File: src/rtl/crack_pkg.sv
// Shared types and defaults for the ARC4 cracker plaintext streamer.
// Contents: state_t FSM encoding, default bus widths, length-byte address,
// and the number of key header bytes emitted when the header option is built.
package crack_pkg;

    localparam int DEF_ADDR_W = 8;
    localparam int DEF_DATA_W = 8;
    localparam int DEF_KEY_W  = 24;

    // The message length lives in the first word of pt memory.
    localparam logic [DEF_ADDR_W-1:0] LEN_ADDR = '0;

    // Key header is emitted MSB first, one byte per handshake.
    localparam int HDR_BYTES = 3;

    typedef enum logic [2:0] {
        S_IDLE     = 3'd0,
        S_RD_LEN   = 3'd1,
        S_LAT_LEN  = 3'd2,
        S_HDR      = 3'd3,
        S_RD_BYTE  = 3'd4,
        S_LAT_BYTE = 3'd5,
        S_SEND     = 3'd6,
        S_FIN      = 3'd7
    } state_t;

endpackage

File: src/rtl/pt_streamer.sv
// Purpose: read the length-prefixed plaintext out of the cracker pt memory and stream it.
// Latency: 3 cycles from accepted en to first read result; one byte per 3 cycles at best.
// Backpressure: out_data/out_valid are held stable until out_ready; no prefetch.
//
// Ports:
//   clk, rst (async, active-high)       single clock domain
//   en / rdy                            start request, accepted only in idle
//   key, key_valid                      cracker result, sampled on en && rdy
//   stop                                synchronous abort, beats every other input
//   pt_addr / pt_rddata                 sync-RAM read port (data one cycle after address)
//   out_data / out_valid / out_ready    byte stream with valid/ready handshake
//   done                                one-cycle completion pulse
//   found                               latched key_valid of the last accepted request
//
// Build option: PT_STREAMER_KEY_HEADER_EN -- when defined and found=1, the three key
// bytes (key[23:16], key[15:8], key[7:0]) precede the plaintext, even for len==0.
module pt_streamer
    import crack_pkg::*;
#(
    parameter int ADDR_W = DEF_ADDR_W,
    parameter int DATA_W = DEF_DATA_W,
    parameter int KEY_W  = DEF_KEY_W
) (
    input  logic              clk,
    input  logic              rst,
    input  logic              en,
    output logic              rdy,
    input  logic [KEY_W-1:0]  key,
    input  logic              key_valid,
    input  logic              stop,
    output logic [ADDR_W-1:0] pt_addr,
    input  logic [DATA_W-1:0] pt_rddata,
    output logic [DATA_W-1:0] out_data,
    output logic              out_valid,
    input  logic              out_ready,
    output logic              done,
    output logic              found
);

    state_t            state;
    state_t            state_nxt;
    logic [ADDR_W-1:0] len;
    logic [ADDR_W-1:0] idx;
    logic [KEY_W-1:0]  key_q;

`ifdef PT_STREAMER_KEY_HEADER_EN
    logic [1:0] hdr_cnt;

    // Select header byte n (0 = most significant) of the latched key.
    function automatic logic [DATA_W-1:0] hdr_byte(input logic [KEY_W-1:0] k,
                                                   input logic [1:0]       n);
        logic [KEY_W-1:0] s;
        s = k >> (DATA_W * (HDR_BYTES - 1 - int'(n)));
        return s[DATA_W-1:0];
    endfunction
`else
    // Key is still latched so the register set is identical in both builds.
    logic key_unused;
    assign key_unused = ^key_q;
`endif

    // State register
    always_ff @(posedge clk or posedge rst) begin
        if (rst) begin
            state <= S_IDLE;
        end else begin
            state <= state_nxt;
        end
    end

    // Next-state logic
    always_comb begin
        state_nxt = state;
        if (stop) begin
            state_nxt = S_IDLE;
        end else begin
            case (state)
                S_IDLE:    if (en) state_nxt = S_RD_LEN;
                S_RD_LEN:  state_nxt = S_LAT_LEN;
                S_LAT_LEN: begin
`ifdef PT_STREAMER_KEY_HEADER_EN
                    // Header goes out whenever the key was found, even for len==0.
                    state_nxt = found ? S_HDR : S_FIN;
`else
                    state_nxt = (!found || pt_rddata == '0) ? S_FIN : S_RD_BYTE;
`endif
                end
                S_HDR: begin
`ifdef PT_STREAMER_KEY_HEADER_EN
                    if (out_ready && hdr_cnt == 2'(HDR_BYTES - 1)) begin
                        state_nxt = (len == '0) ? S_FIN : S_RD_BYTE;
                    end
`else
                    state_nxt = S_IDLE;
`endif
                end
                S_RD_BYTE:  state_nxt = S_LAT_BYTE;
                S_LAT_BYTE: state_nxt = S_SEND;
                S_SEND: begin
                    // Equality, not >=, so len=255 finishes without idx wrapping.
                    if (out_ready) state_nxt = (idx == len) ? S_FIN : S_RD_BYTE;
                end
                S_FIN:   state_nxt = S_IDLE;
                default: state_nxt = S_IDLE;
            endcase
        end
    end

    // Output logic (state-decoded)
    always_comb begin
        rdy     = (state == S_IDLE);
        done    = (state == S_FIN) && !stop;
        pt_addr = (state == S_RD_BYTE) ? idx : ADDR_W'(LEN_ADDR);
    end

    // Datapath and output holding register
    always_ff @(posedge clk or posedge rst) begin
        if (rst) begin
            len       <= '0;
            idx       <= '0;
            key_q     <= '0;
            found     <= 1'b0;
            out_data  <= '0;
            out_valid <= 1'b0;
`ifdef PT_STREAMER_KEY_HEADER_EN
            hdr_cnt   <= '0;
`endif
        end else if (stop) begin
            // Abort drops any pending byte but keeps the last found status.
            out_valid <= 1'b0;
        end else begin
            case (state)
                S_IDLE: begin
                    if (en) begin
                        found <= key_valid;
                        key_q <= key;
                        idx   <= ADDR_W'(1);
                    end
                end
                S_LAT_LEN: begin
                    len <= ADDR_W'(pt_rddata);
`ifdef PT_STREAMER_KEY_HEADER_EN
                    if (found) begin
                        hdr_cnt   <= '0;
                        out_data  <= hdr_byte(key_q, 2'd0);
                        out_valid <= 1'b1;
                    end
`endif
                end
`ifdef PT_STREAMER_KEY_HEADER_EN
                S_HDR: begin
                    if (out_ready) begin
                        if (hdr_cnt == 2'(HDR_BYTES - 1)) begin
                            out_valid <= 1'b0;
                        end else begin
                            hdr_cnt  <= hdr_cnt + 2'd1;
                            out_data <= hdr_byte(key_q, hdr_cnt + 2'd1);
                        end
                    end
                end
`endif
                S_LAT_BYTE: begin
                    out_data  <= pt_rddata;
                    out_valid <= 1'b1;
                end
                S_SEND: begin
                    if (out_ready) begin
                        out_valid <= 1'b0;
                        if (idx != len) idx <= idx + ADDR_W'(1);
                    end
                end
                S_FIN: out_valid <= 1'b0;
                default: ;
            endcase
        end
    end

endmodule

File: config.mk
export PLATFORM = ihp-sg13g2
export DESIGN_NAME = pt_streamer
export DESIGN_NICKNAME = d
export VERILOG_FILES = /design/src/rtl/crack_pkg.sv /design/src/rtl/pt_streamer.sv
export SDC_FILE = /design/constraint.sdc
export NUM_CORES = 1
export LEC_CHECK = 0
export BUFFER_PORTS_ARGS = -buffer_cell sg13g2_buf_1
export CORE_MARGIN = 20
export CORE_UTILIZATION = 33
export CTS_BUF_LIST = sg13g2_buf_8
export DETAILED_ROUTE_END_ITERATION = 7
export PLACE_DENSITY = 0.62
export SLEW_MARGIN = 20
export SYNTH_ARGS = -nofsm -noshare
export SYNTH_HDL_FRONTEND = slang
export SYNTH_SLANG_ARGS = --single-unit
File: constraint.sdc
create_clock -name clk -period 1.4 [get_ports clk]
set_input_delay 0.21 -clock clk [delete_from_list [all_inputs] [get_ports clk]]
set_output_delay 0.21 -clock clk [all_outputs]
set_load 0.1 [all_outputs]
==> results of run 1 <==
-- sequential cells by signal, indices dropped and copies added, names as in the netlist --
| signal | cells |
|---|---|
| state | 3 |
| len | 8 |
| out_data | 8 |
| idx | 8 |
| found | 1 |
| out_valid | 1 |
-- cell usage after synthesis, types with 2 or more instances --
| master | instances |
|---|---|
| dfrbpq_1 | 29 |
| mux2_1 | 22 |
| and2_1 | 15 |
| nor2_1 | 10 |
| inv_1 | 8 |
| o21ai_1 | 8 |
| xor2_1 | 7 |
| nand2_1 | 6 |
| nand3_1 | 6 |
| nor3_1 | 5 |
| a21oi_1 | 4 |
| nand2b_1 | 3 |
| nand3b_1 | 3 |
| nor4_1 | 3 |
| and3_1 | 2 |
| and4_1 | 2 |
| buf_1 | 2 |
| nand4_1 | 2 |
| nor3_2 | 2 |
| nor4_2 | 2 |
| or3_1 | 2 |
-- kinds of logic after synthesis --
kind of cell	after synthesis	share of synthesized area (%)
xor+xnor	8	4.079
buf+inv	12	3.187
flops	29	49.91
compound gates	14	4.715
mux	23	14.72
simple gates	66	23.39
-- critical path: stages, from the launching register on --
cell      delay, ns
dfrbpq_1       0.20
buf_1          0.11
inv_1          0.07
nand2_1        0.10
buf_1          0.13
nor3_1         0.12
buf_4          0.20
-- through the flow --
step | cells | util (%) | worst slack [ns]
2_1_floorplan | 152 | - | -0.1737
6_report | 209 | 44.00 | 0.08621
3_3_place_gp | 196 | 40.73 | 0.09553
5_1_grt | 209 | 44.00 | -0.01880
4_1_cts | 208 | 43.61 | 0.07058
3_5_place_dp | 196 | 40.73 | 0.06753
-- per-layer routing --
layer / wire length [um] / up-vias
Metal4: 54 / 0
Metal1: - / 675
Metal2: 2624 / 514
Metal3: 2426 / 11
Metal5: 0 / -
-- worst min-delay path by stage --
stage                      startpoint     endpoint  cells past startpoint
after floorplan                len[1]       len[1]                      1
after global placement    out_data[6]  out_data[6]                      1
after detailed placement  out_data[1]  out_data[1]                      1
after CTS                   key_valid        found                      2
after global routing        key_valid        found                      2
final                       key_valid        found                      2
-- power groups by stage --
stage	Clock, W	Sequential (W)	Combinational [W]
after floorplan	0	0.00195	0.000348
after global placement	0	0.00160	0.000858
after detailed placement	0	0.00160	0.000860
after CTS	0.000727	0.00160	0.000864
after global routing	0.000763	0.00161	0.000909
final	0.000715	0.00159	0.000859
-- final cells by class --
type,count,area (um^2)
Multi-Input combinational cell,111,1354
Fill cell,499,4511
Clock inverter,3,16.33
Sequential cell,29,1421
Clock buffer,9,212.3
Inverter,8,43.55
Timing Repair Buffer,49,497.1
-- timing repair --
action                                  CTS  global route
gates resized for setup                   1             2
setup buffers                             0             1
endpoints found under the setup margin    6             6
pin swaps                                 0             1
==> flow_metrics.env, run 1 <==
export IMPL_ios=58
export IMPL_port_buffers=33
export IMPL_clkTransAtPathRegs_ns=0.02
export IMPL_power_static_leakage_nw=299.6
export IMPL_syn_nets=190
export IMPL_use_metal3_pct=7.314
export IMPL_grt_ovfl_total=0
export IMPL_numCtsBuffers=9
export IMPL_htreeDepth=3
export IMPL_metal4_usage_pct=0
export IMPL_worst_r2r_path_depth=6
export IMPL_clk_latency_ns=0.17
export IMPL_synth_seq_cells=29
export IMPL_drv_fanout=0
export IMPL_p_clk_share_pct=22.6
export IMPL_clockBufferDepth=2
export IMPL_ys_warn_count=1
export IMPL_worstPathMaxFanout=4
export IMPL_dieHeight_um=132.9
export IMPL_finalWirelength_um=5105
export IMPL_slew_headroom_pct=82.87
export IMPL_cts_root_buf="buf_8"
export IMPL_post_route_period_util_pct=93.84
export IMPL_outcome="completed"
export IMPL_rr_endpoint="idx[3]"
export IMPL_netlist_instances=152
export IMPL_ant_nets=0
export IMPL_rows=23
export IMPL_power_density_mw_per_mm2=892.2
export IMPL_gp_congestion=0.5502
export IMPL_postCtsHoldBufs=0
export IMPL_whs_ns=0.2444
export IMPL_grt_pass1_wl_um=8215
export IMPL_synth_top_area_share_pct=49.91
export IMPL_vias=1200
export IMPL_final_common_cell="buf_1"
export IMPL_ir_drop_uv=4894
export IMPL_area_growth_syn_to_layout_pct=24.47
export IMPL_tap_cell_count=0
export IMPL_final_cell_mix="36 x buf_1, 29 x dfrbpq_1, 22 x mux2_1"
export IMPL_internal_power_w=0.002196
export IMPL_regToRegSetupSlack_ns=0.18
export IMPL_synth_flop_cell="dfrbpq_1"
export IMPL_critPathCapture="pt_addr[0]"
export IMPL_firstDrtPassIters=4
export IMPL_antenna_found_initial=0
export IMPL_fin_setup_tns_ns=0
export IMPL_sw_frac_of_total_pct=30.52
export IMPL_dpl_cell_area_mm2=0.003280
export IMPL_cts_tree="done"
export IMPL_nets=246
export IMPL_grt_pass1_vias=1318
export IMPL_worstSetupStartpoint="state[0]"
export IMPL_grt_usage_pct=4.399
export IMPL_top_usage_layer="Metal2"
export IMPL_die_area_mm2=0.01766
export IMPL_pwr_share_comb_pct=27.2
export IMPL_drv_cap=0
export IMPL_grtUsagemetal2_pct=10.69
export IMPL_antenna_cells=0
export IMPL_grt_max_degree=9
export IMPL_worstHoldPathType="in2reg"
export IMPL_crit_arrival_ns=1.10
export IMPL_finalClockSkew_ns=0.002958
export IMPL_fmax_mhz=761.2
export IMPL_setup_viol=0
export IMPL_hold_viol=0
export IMPL_synth_area_top_cells="dfrbpq_1 50%, mux2_1 14%, and2_1 4.8%"
export IMPL_yosysTopAreaCell="dfrbpq_1"
export IMPL_fin_area_mm2=0.003544
export IMPL_cts_sinks=29
export IMPL_critPathLaunchType="flop"
export IMPL_drive_gt1_share_pct=15.31
export IMPL_power_w=0.003162
export IMPL_seq_area_frac_synth_pct=49.91
export IMPL_ys_types=30
export IMPL_wl_per_cell_um=24.43
export IMPL_core_mm2=0.008054
export IMPL_start_util_pct=35.35
export IMPL_tightest_slew_ns=0.4296
export IMPL_drtIter0Drc=46
export IMPL_via_per_inst=5.742
export IMPL_rsz0062_at_grt="yes"
export IMPL_p_sw_w=0.0009649
export IMPL_dp_hpwl_um=4105
export IMPL_cp_data_required_time_ns=1.19
export IMPL_drc=0
export IMPL_final_max_slew_viol_count=0
export IMPL_dieWidth_um=132.9
export IMPL_netlist_area_mm2=0.002847
export IMPL_seqPwrFrac_pct=50.2
export IMPL_rr_startpoint="state[1]"
export IMPL_crit_type="reg2out"
export IMPL_synth_avg_cell_area_um2=18.73
export IMPL_period_minus_slack_ns=1.314
export IMPL_cp_end_kind="output pin"
(Power assumes the default switching activity.)
==> run 2: changes to the inputs <==
==> constraint.sdc (replaced) <==
create_clock -name clk -period 1.4 [get_ports clk]
set_input_delay 0.07 -clock clk [delete_from_list [all_inputs] [get_ports clk]]
set_output_delay 0.07 -clock clk [all_outputs]
set_load 0.1 [all_outputs]
==> run 2 against run 1 <==
  * Clock power barely moved
  * Sequential share of layout area up 0.52 points
  * Worst setup slack better by 0.041 ns
  * Critical path depth unchanged
  * Global-route usage is 0.052 points lower
  * Critical endpoint is now pt_addr[2]
==> flow_metrics.env, run 2 (synthesis results as in run 1) <==
export IMPL_clkTransAtPathRegs_ns=0.02
export IMPL_finalWirelength_um=5101
export IMPL_wl_metal3_um=2472
export IMPL_nets=245
export IMPL_antenna_cells=0
export IMPL_layout_setup_ws_ns=0.1270
export IMPL_core_mm2=0.008054
export IMPL_postCtsHoldBufs=0
export IMPL_cp_end_kind="output pin"
export IMPL_dr_wl_metal4_um=2
export IMPL_fin_area_mm2=0.003498
export IMPL_outcome="completed"
export IMPL_crit_type="reg2out"
export IMPL_rsz0062_at_grt="no"
export IMPL_worstPathMaxFanout=6
export IMPL_tap_cell_count=0
export IMPL_htreeDepth=3
export IMPL_clk_latency_ns=0.17
export IMPL_cts_sinks=29
export IMPL_setup_viol=0
export IMPL_antenna_found_initial=0
export IMPL_dp_hpwl_um=4094
export IMPL_final_common_cell="buf_1"
export IMPL_fin_setup_tns_ns=0
export IMPL_ir_drop_uv=5846
export IMPL_final_cell_mix="38 x buf_1, 29 x dfrbpq_1, 22 x mux2_1"
export IMPL_via_per_inst=5.779
export IMPL_crit_arrival_ns=1.20
export IMPL_critPathLaunchType="flop"
export IMPL_dpl_cell_area_mm2=0.003244
export IMPL_slew_headroom_pct=83.06
export IMPL_drv_fanout=0
export IMPL_die_area_mm2=0.01766
export IMPL_grt_pass1_wl_um=8287
export IMPL_ant_nets=0
export IMPL_firstDrtPassIters=4
export IMPL_gp_congestion=0.5460
export IMPL_cp_data_required_time_ns=1.33
export IMPL_dp_slack_ns=0.07074
export IMPL_metal2Wirelength_um=2625
export IMPL_ios=58
export IMPL_finalClockSkew_ns=0.003074
export IMPL_dieWidth_um=132.9
export IMPL_area_growth_syn_to_layout_pct=22.88
export IMPL_clockBufferDepth=2
export IMPL_dieHeight_um=132.9
export IMPL_final_max_slew_viol_count=0
export IMPL_wl_per_cell_um=24.52
export IMPL_grt_max_degree=9
export IMPL_tightest_slew_ns=0.4247
export IMPL_numCtsBuffers=9
export IMPL_power_static_leakage_nw=303.0
export IMPL_drv_cap=0
export IMPL_worstHoldPathType="in2reg"
export IMPL_period_minus_slack_ns=1.273
export IMPL_drtIter0Drc=50
export IMPL_post_route_period_util_pct=90.93
export IMPL_fmax_mhz=785.5
export IMPL_cts_tree="done"
export IMPL_grt_ovfl_total=0
export IMPL_multi_input_area_mm2=0.001346
export IMPL_hold_viol=0
export IMPL_cts_root_buf="buf_8"
export IMPL_start_util_pct=35.35
export IMPL_fillCellCount=499
export IMPL_drive_gt1_share_pct=13.46
export IMPL_grt_pass1_vias=1297
export IMPL_reg_top3="idx (8), len (8), out_data (8)"
export IMPL_grt_usage_pct=4.347
export IMPL_final_core_utilization_pct=43.43
export IMPL_port_buffers=33
export IMPL_seqCellArea_mm2=0.001421
export IMPL_power_density_mw_per_mm2=902.5
export IMPL_vias=1202
export IMPL_rows=23
export IMPL_drc=0
[run 2: through the flow]
step / power (W) / cells / hold WS [ns]
floorplan: 0.002296 / 152 / 0.1992
global placement: 0.002450 / 194 / 0.2622
detailed placement: 0.002459 / 194 / 0.2714
CTS: 0.003182 / 206 / 0.08571
global route: 0.003282 / 208 / 0.08775
finish: 0.003157 / 208 / 0.09106
[run 2: per-layer routing]
layer	GRT usage [%]	up-vias	share of wire, %
Metal4	0	0	0.039
Metal3	7.454	2	48
Metal1	-	671	-
Metal5	0	-	0
Metal2	10.26	529	51
[run 2: final timing paths]
kind	from	endpoint	slack, ns	depth (start not counted)
worst max-delay path	state[1]	pt_addr[2]	0.13	6
min in group asynchronous	rst	len[5]	0.25	2
max in group asynchronous	rst	out_data[1]	0.79	4
worst max register to register	state[1]	idx[3]	0.19	6
worst min register to register	out_data[7]	out_data[7]	0.31	1
worst min-delay path	key_valid	found	0.09	2
[run 2: report_power, final]
group / switching (W) / internal (W) / total, W
sequential: 0.000122 / 0.00147 / 0.00159
combinational: 0.000605 / 0.000244 / 0.000849
clock: 0.000240 / 0.000476 / 0.000717
[run 2: area by class of cell]
cell class                      count  share of cell area [%]
Clock buffer                        9                   6.068
Clock inverter                      3                  0.4668
Timing Repair Buffer               48                   13.12
Multi-Input combinational cell    111                   38.49
Inverter                            8                   1.245
Sequential cell                    29                   40.61
[run 2: critical path, cell delays in order (launching register included)]
cell      delay (ns)
dfrbpq_1        0.22
buf_1           0.12
inv_1           0.09
nand2_1         0.17
nor2_2          0.18
and2_1          0.14
buf_8           0.11
[run 2: what timing repair did]
item                       4_1_cts  5_1_grt
setup endpoints to repair        0       11
gates resized for setup          0        1
setup buffers                    0        2
hold endpoints to repair         0        0
==> run 3: changes to the inputs <==
==> constraint.sdc (replaced) <==
create_clock -name clk -period 1.3 [get_ports clk]
set_input_delay 0.065 -clock clk [delete_from_list [all_inputs] [get_ports clk]]
set_output_delay 0.065 -clock clk [all_outputs]
set_load 0.1 [all_outputs]
==> run 3 against run 2 <==
  * Hold slack better by 0.0096 ns
  * Flip-flop and latch count unchanged
  * Combinational power up 9.3%
  * Largest cell class unchanged
==> flow_metrics.env, run 3 (synthesis results as in run 1) <==
export IMPL_grt_usage_pct=4.520
export IMPL_power_w=0.003402
export IMPL_cts_sinks=29
export IMPL_antenna_cells=0
export IMPL_final_common_cell="buf_1"
export IMPL_dp_hpwl_um=4213
export IMPL_gp_congestion=0.5457
export IMPL_drv_cap=0
export IMPL_fmax_mhz=830.6
export IMPL_final_max_slew_viol_count=0
export IMPL_final_cell_mix="38 x buf_1, 29 x dfrbpq_1, 22 x mux2_1"
export IMPL_vias=1239
export IMPL_tightest_slew_ns=0.4261
export IMPL_period_minus_slack_ns=1.204
export IMPL_grt_pass1_wl_um=8553
export IMPL_power_density_mw_per_mm2=957.2
export IMPL_core_mm2=0.008054
export IMPL_rsz0062_at_grt="no"
export IMPL_outcome="completed"
export IMPL_die_area_mm2=0.01766
export IMPL_rows=23
export IMPL_post_route_period_util_pct=92.61
export IMPL_crit_arrival_ns=1.25
export IMPL_whs_ns=0.1006
export IMPL_htreeDepth=3
export IMPL_clockBufferDepth=2
export IMPL_numCtsBuffers=9
export IMPL_wl_per_cell_um=24.55
export IMPL_dieWidth_um=132.9
export IMPL_cp_data_required_time_ns=1.35
export IMPL_start_util_pct=35.35
export IMPL_fillCellCount=481
export IMPL_grt_max_degree=9
export IMPL_tap_cell_count=0
export IMPL_cts_root_buf="buf_8"
export IMPL_crit_type="reg2reg"
export IMPL_drive_gt1_share_pct=16.11
export IMPL_ios=58
export IMPL_port_buffers=33
export IMPL_postCtsHoldBufs=0
export IMPL_worstSetupStartpoint="state[2]"
export IMPL_worstHoldPathType="in2reg"
export IMPL_hold_viol=0
export IMPL_reg_top3="idx (8), len (8), out_data (8)"
export IMPL_fin_setup_tns_ns=0
export IMPL_power_static_leakage_nw=303.6
export IMPL_drc=0
export IMPL_slew_headroom_pct=83.01
export IMPL_cts_tree="done"
export IMPL_firstDrtPassIters=4
export IMPL_multi_input_area_mm2=0.001357
export IMPL_rr_startpoint="state[2]"
export IMPL_finalClockSkew_ns=0.002439
export IMPL_drv_fanout=0
export IMPL_final_core_utilization_pct=44.13
export IMPL_hold_path_startpoint="key_valid"
export IMPL_ir_drop_uv=4999
export IMPL_seqCellArea_mm2=0.001421
export IMPL_cp_end_kind="flop"
export IMPL_clkTransAtPathRegs_ns=0.02
export IMPL_clk_latency_ns=0.17
export IMPL_critPathLaunchType="flop"
export IMPL_grt_ovfl_total=0
export IMPL_setup_viol=0
export IMPL_via_per_inst=5.872
export IMPL_ant_nets=0
export IMPL_dieHeight_um=132.9
export IMPL_antenna_found_initial=0
export IMPL_worstPathMaxFanout=8
export IMPL_drtIter0Drc=35
export IMPL_grt_pass1_vias=1310
export IMPL_nets=248
export IMPL_area_growth_syn_to_layout_pct=24.86
export IMPL_finalWirelength_um=5179
==> run 3: cell count changes in the layout (fill, tap and decap cells not counted), sizes merged <==
cell / before / now
buf: 57 / 60
==> run 3: area by class of cell <==
| class | instances | area share [%] |
|---|---|---|
| clock buffer | 9 | 5.972 |
| inverter | 8 | 1.276 |
| sequential | 29 | 39.97 |
| clock inverter | 3 | 0.4594 |
| timing repair buffer | 51 | 14.14 |
| multi-input combinational | 111 | 38.18 |
==> run 3: final timing paths <==
path | slack, ns | depth (start not counted) | to
max in group asynchronous | 0.88 | 3 | len[1]
min in group asynchronous | 0.34 | 3 | state[1]
min reg2reg | 0.31 | 1 | out_data[4]
min | 0.10 | 2 | found
max reg2reg | 0.1 | 7 | idx[4]
max | 0.1 | 7 | idx[4]
==> run 3: critical path, stage by stage (launching register included) <==
cell and delay, ns:
dfrbpq_1 0.26, buf_2 0.14, nand3_1 0.09, o21ai_1 0.07
buf_1 0.13, and4_2 0.19, nand2_1 0.07, mux2_1 0.13
==> run 3: power breakdown <==
| group | switching [W] | internal, W |
|---|---|---|
| combinational | 0.000658 | 0.000270 |
| sequential | 0.000124 | 0.00158 |
| clock | 0.000255 | 0.000513 |
| total | 0.00104 | 0.00236 |
==> run 3: timing repair <==
item / in CTS / in global routing
gates resized for setup: 1 / 3
endpoints found under the setup margin: 8 / 13
setup buffers: 1 / 0
pin swaps: 1 / 1
cloned: 0 / 0
==> run 3: layer usage <==
metal	vias to the layer above	GRT usage (%)	wire, um
Metal5	-	0	0
Metal4	0	0	72
Metal3	14	7.715	2463
Metal2	550	10.72	2643
Metal1	675	-	-
==> run 3: per-stage QoR <==
step	worst slack (ns)	area, um^2	instances
global route	0.005147	3554	211
global placement	0.04416	3300	198
finish	0.09604	3554	211
CTS	0.02829	3547	211
detailed placement	0.01321	3300	198
floorplan	-0.1532	2867	152
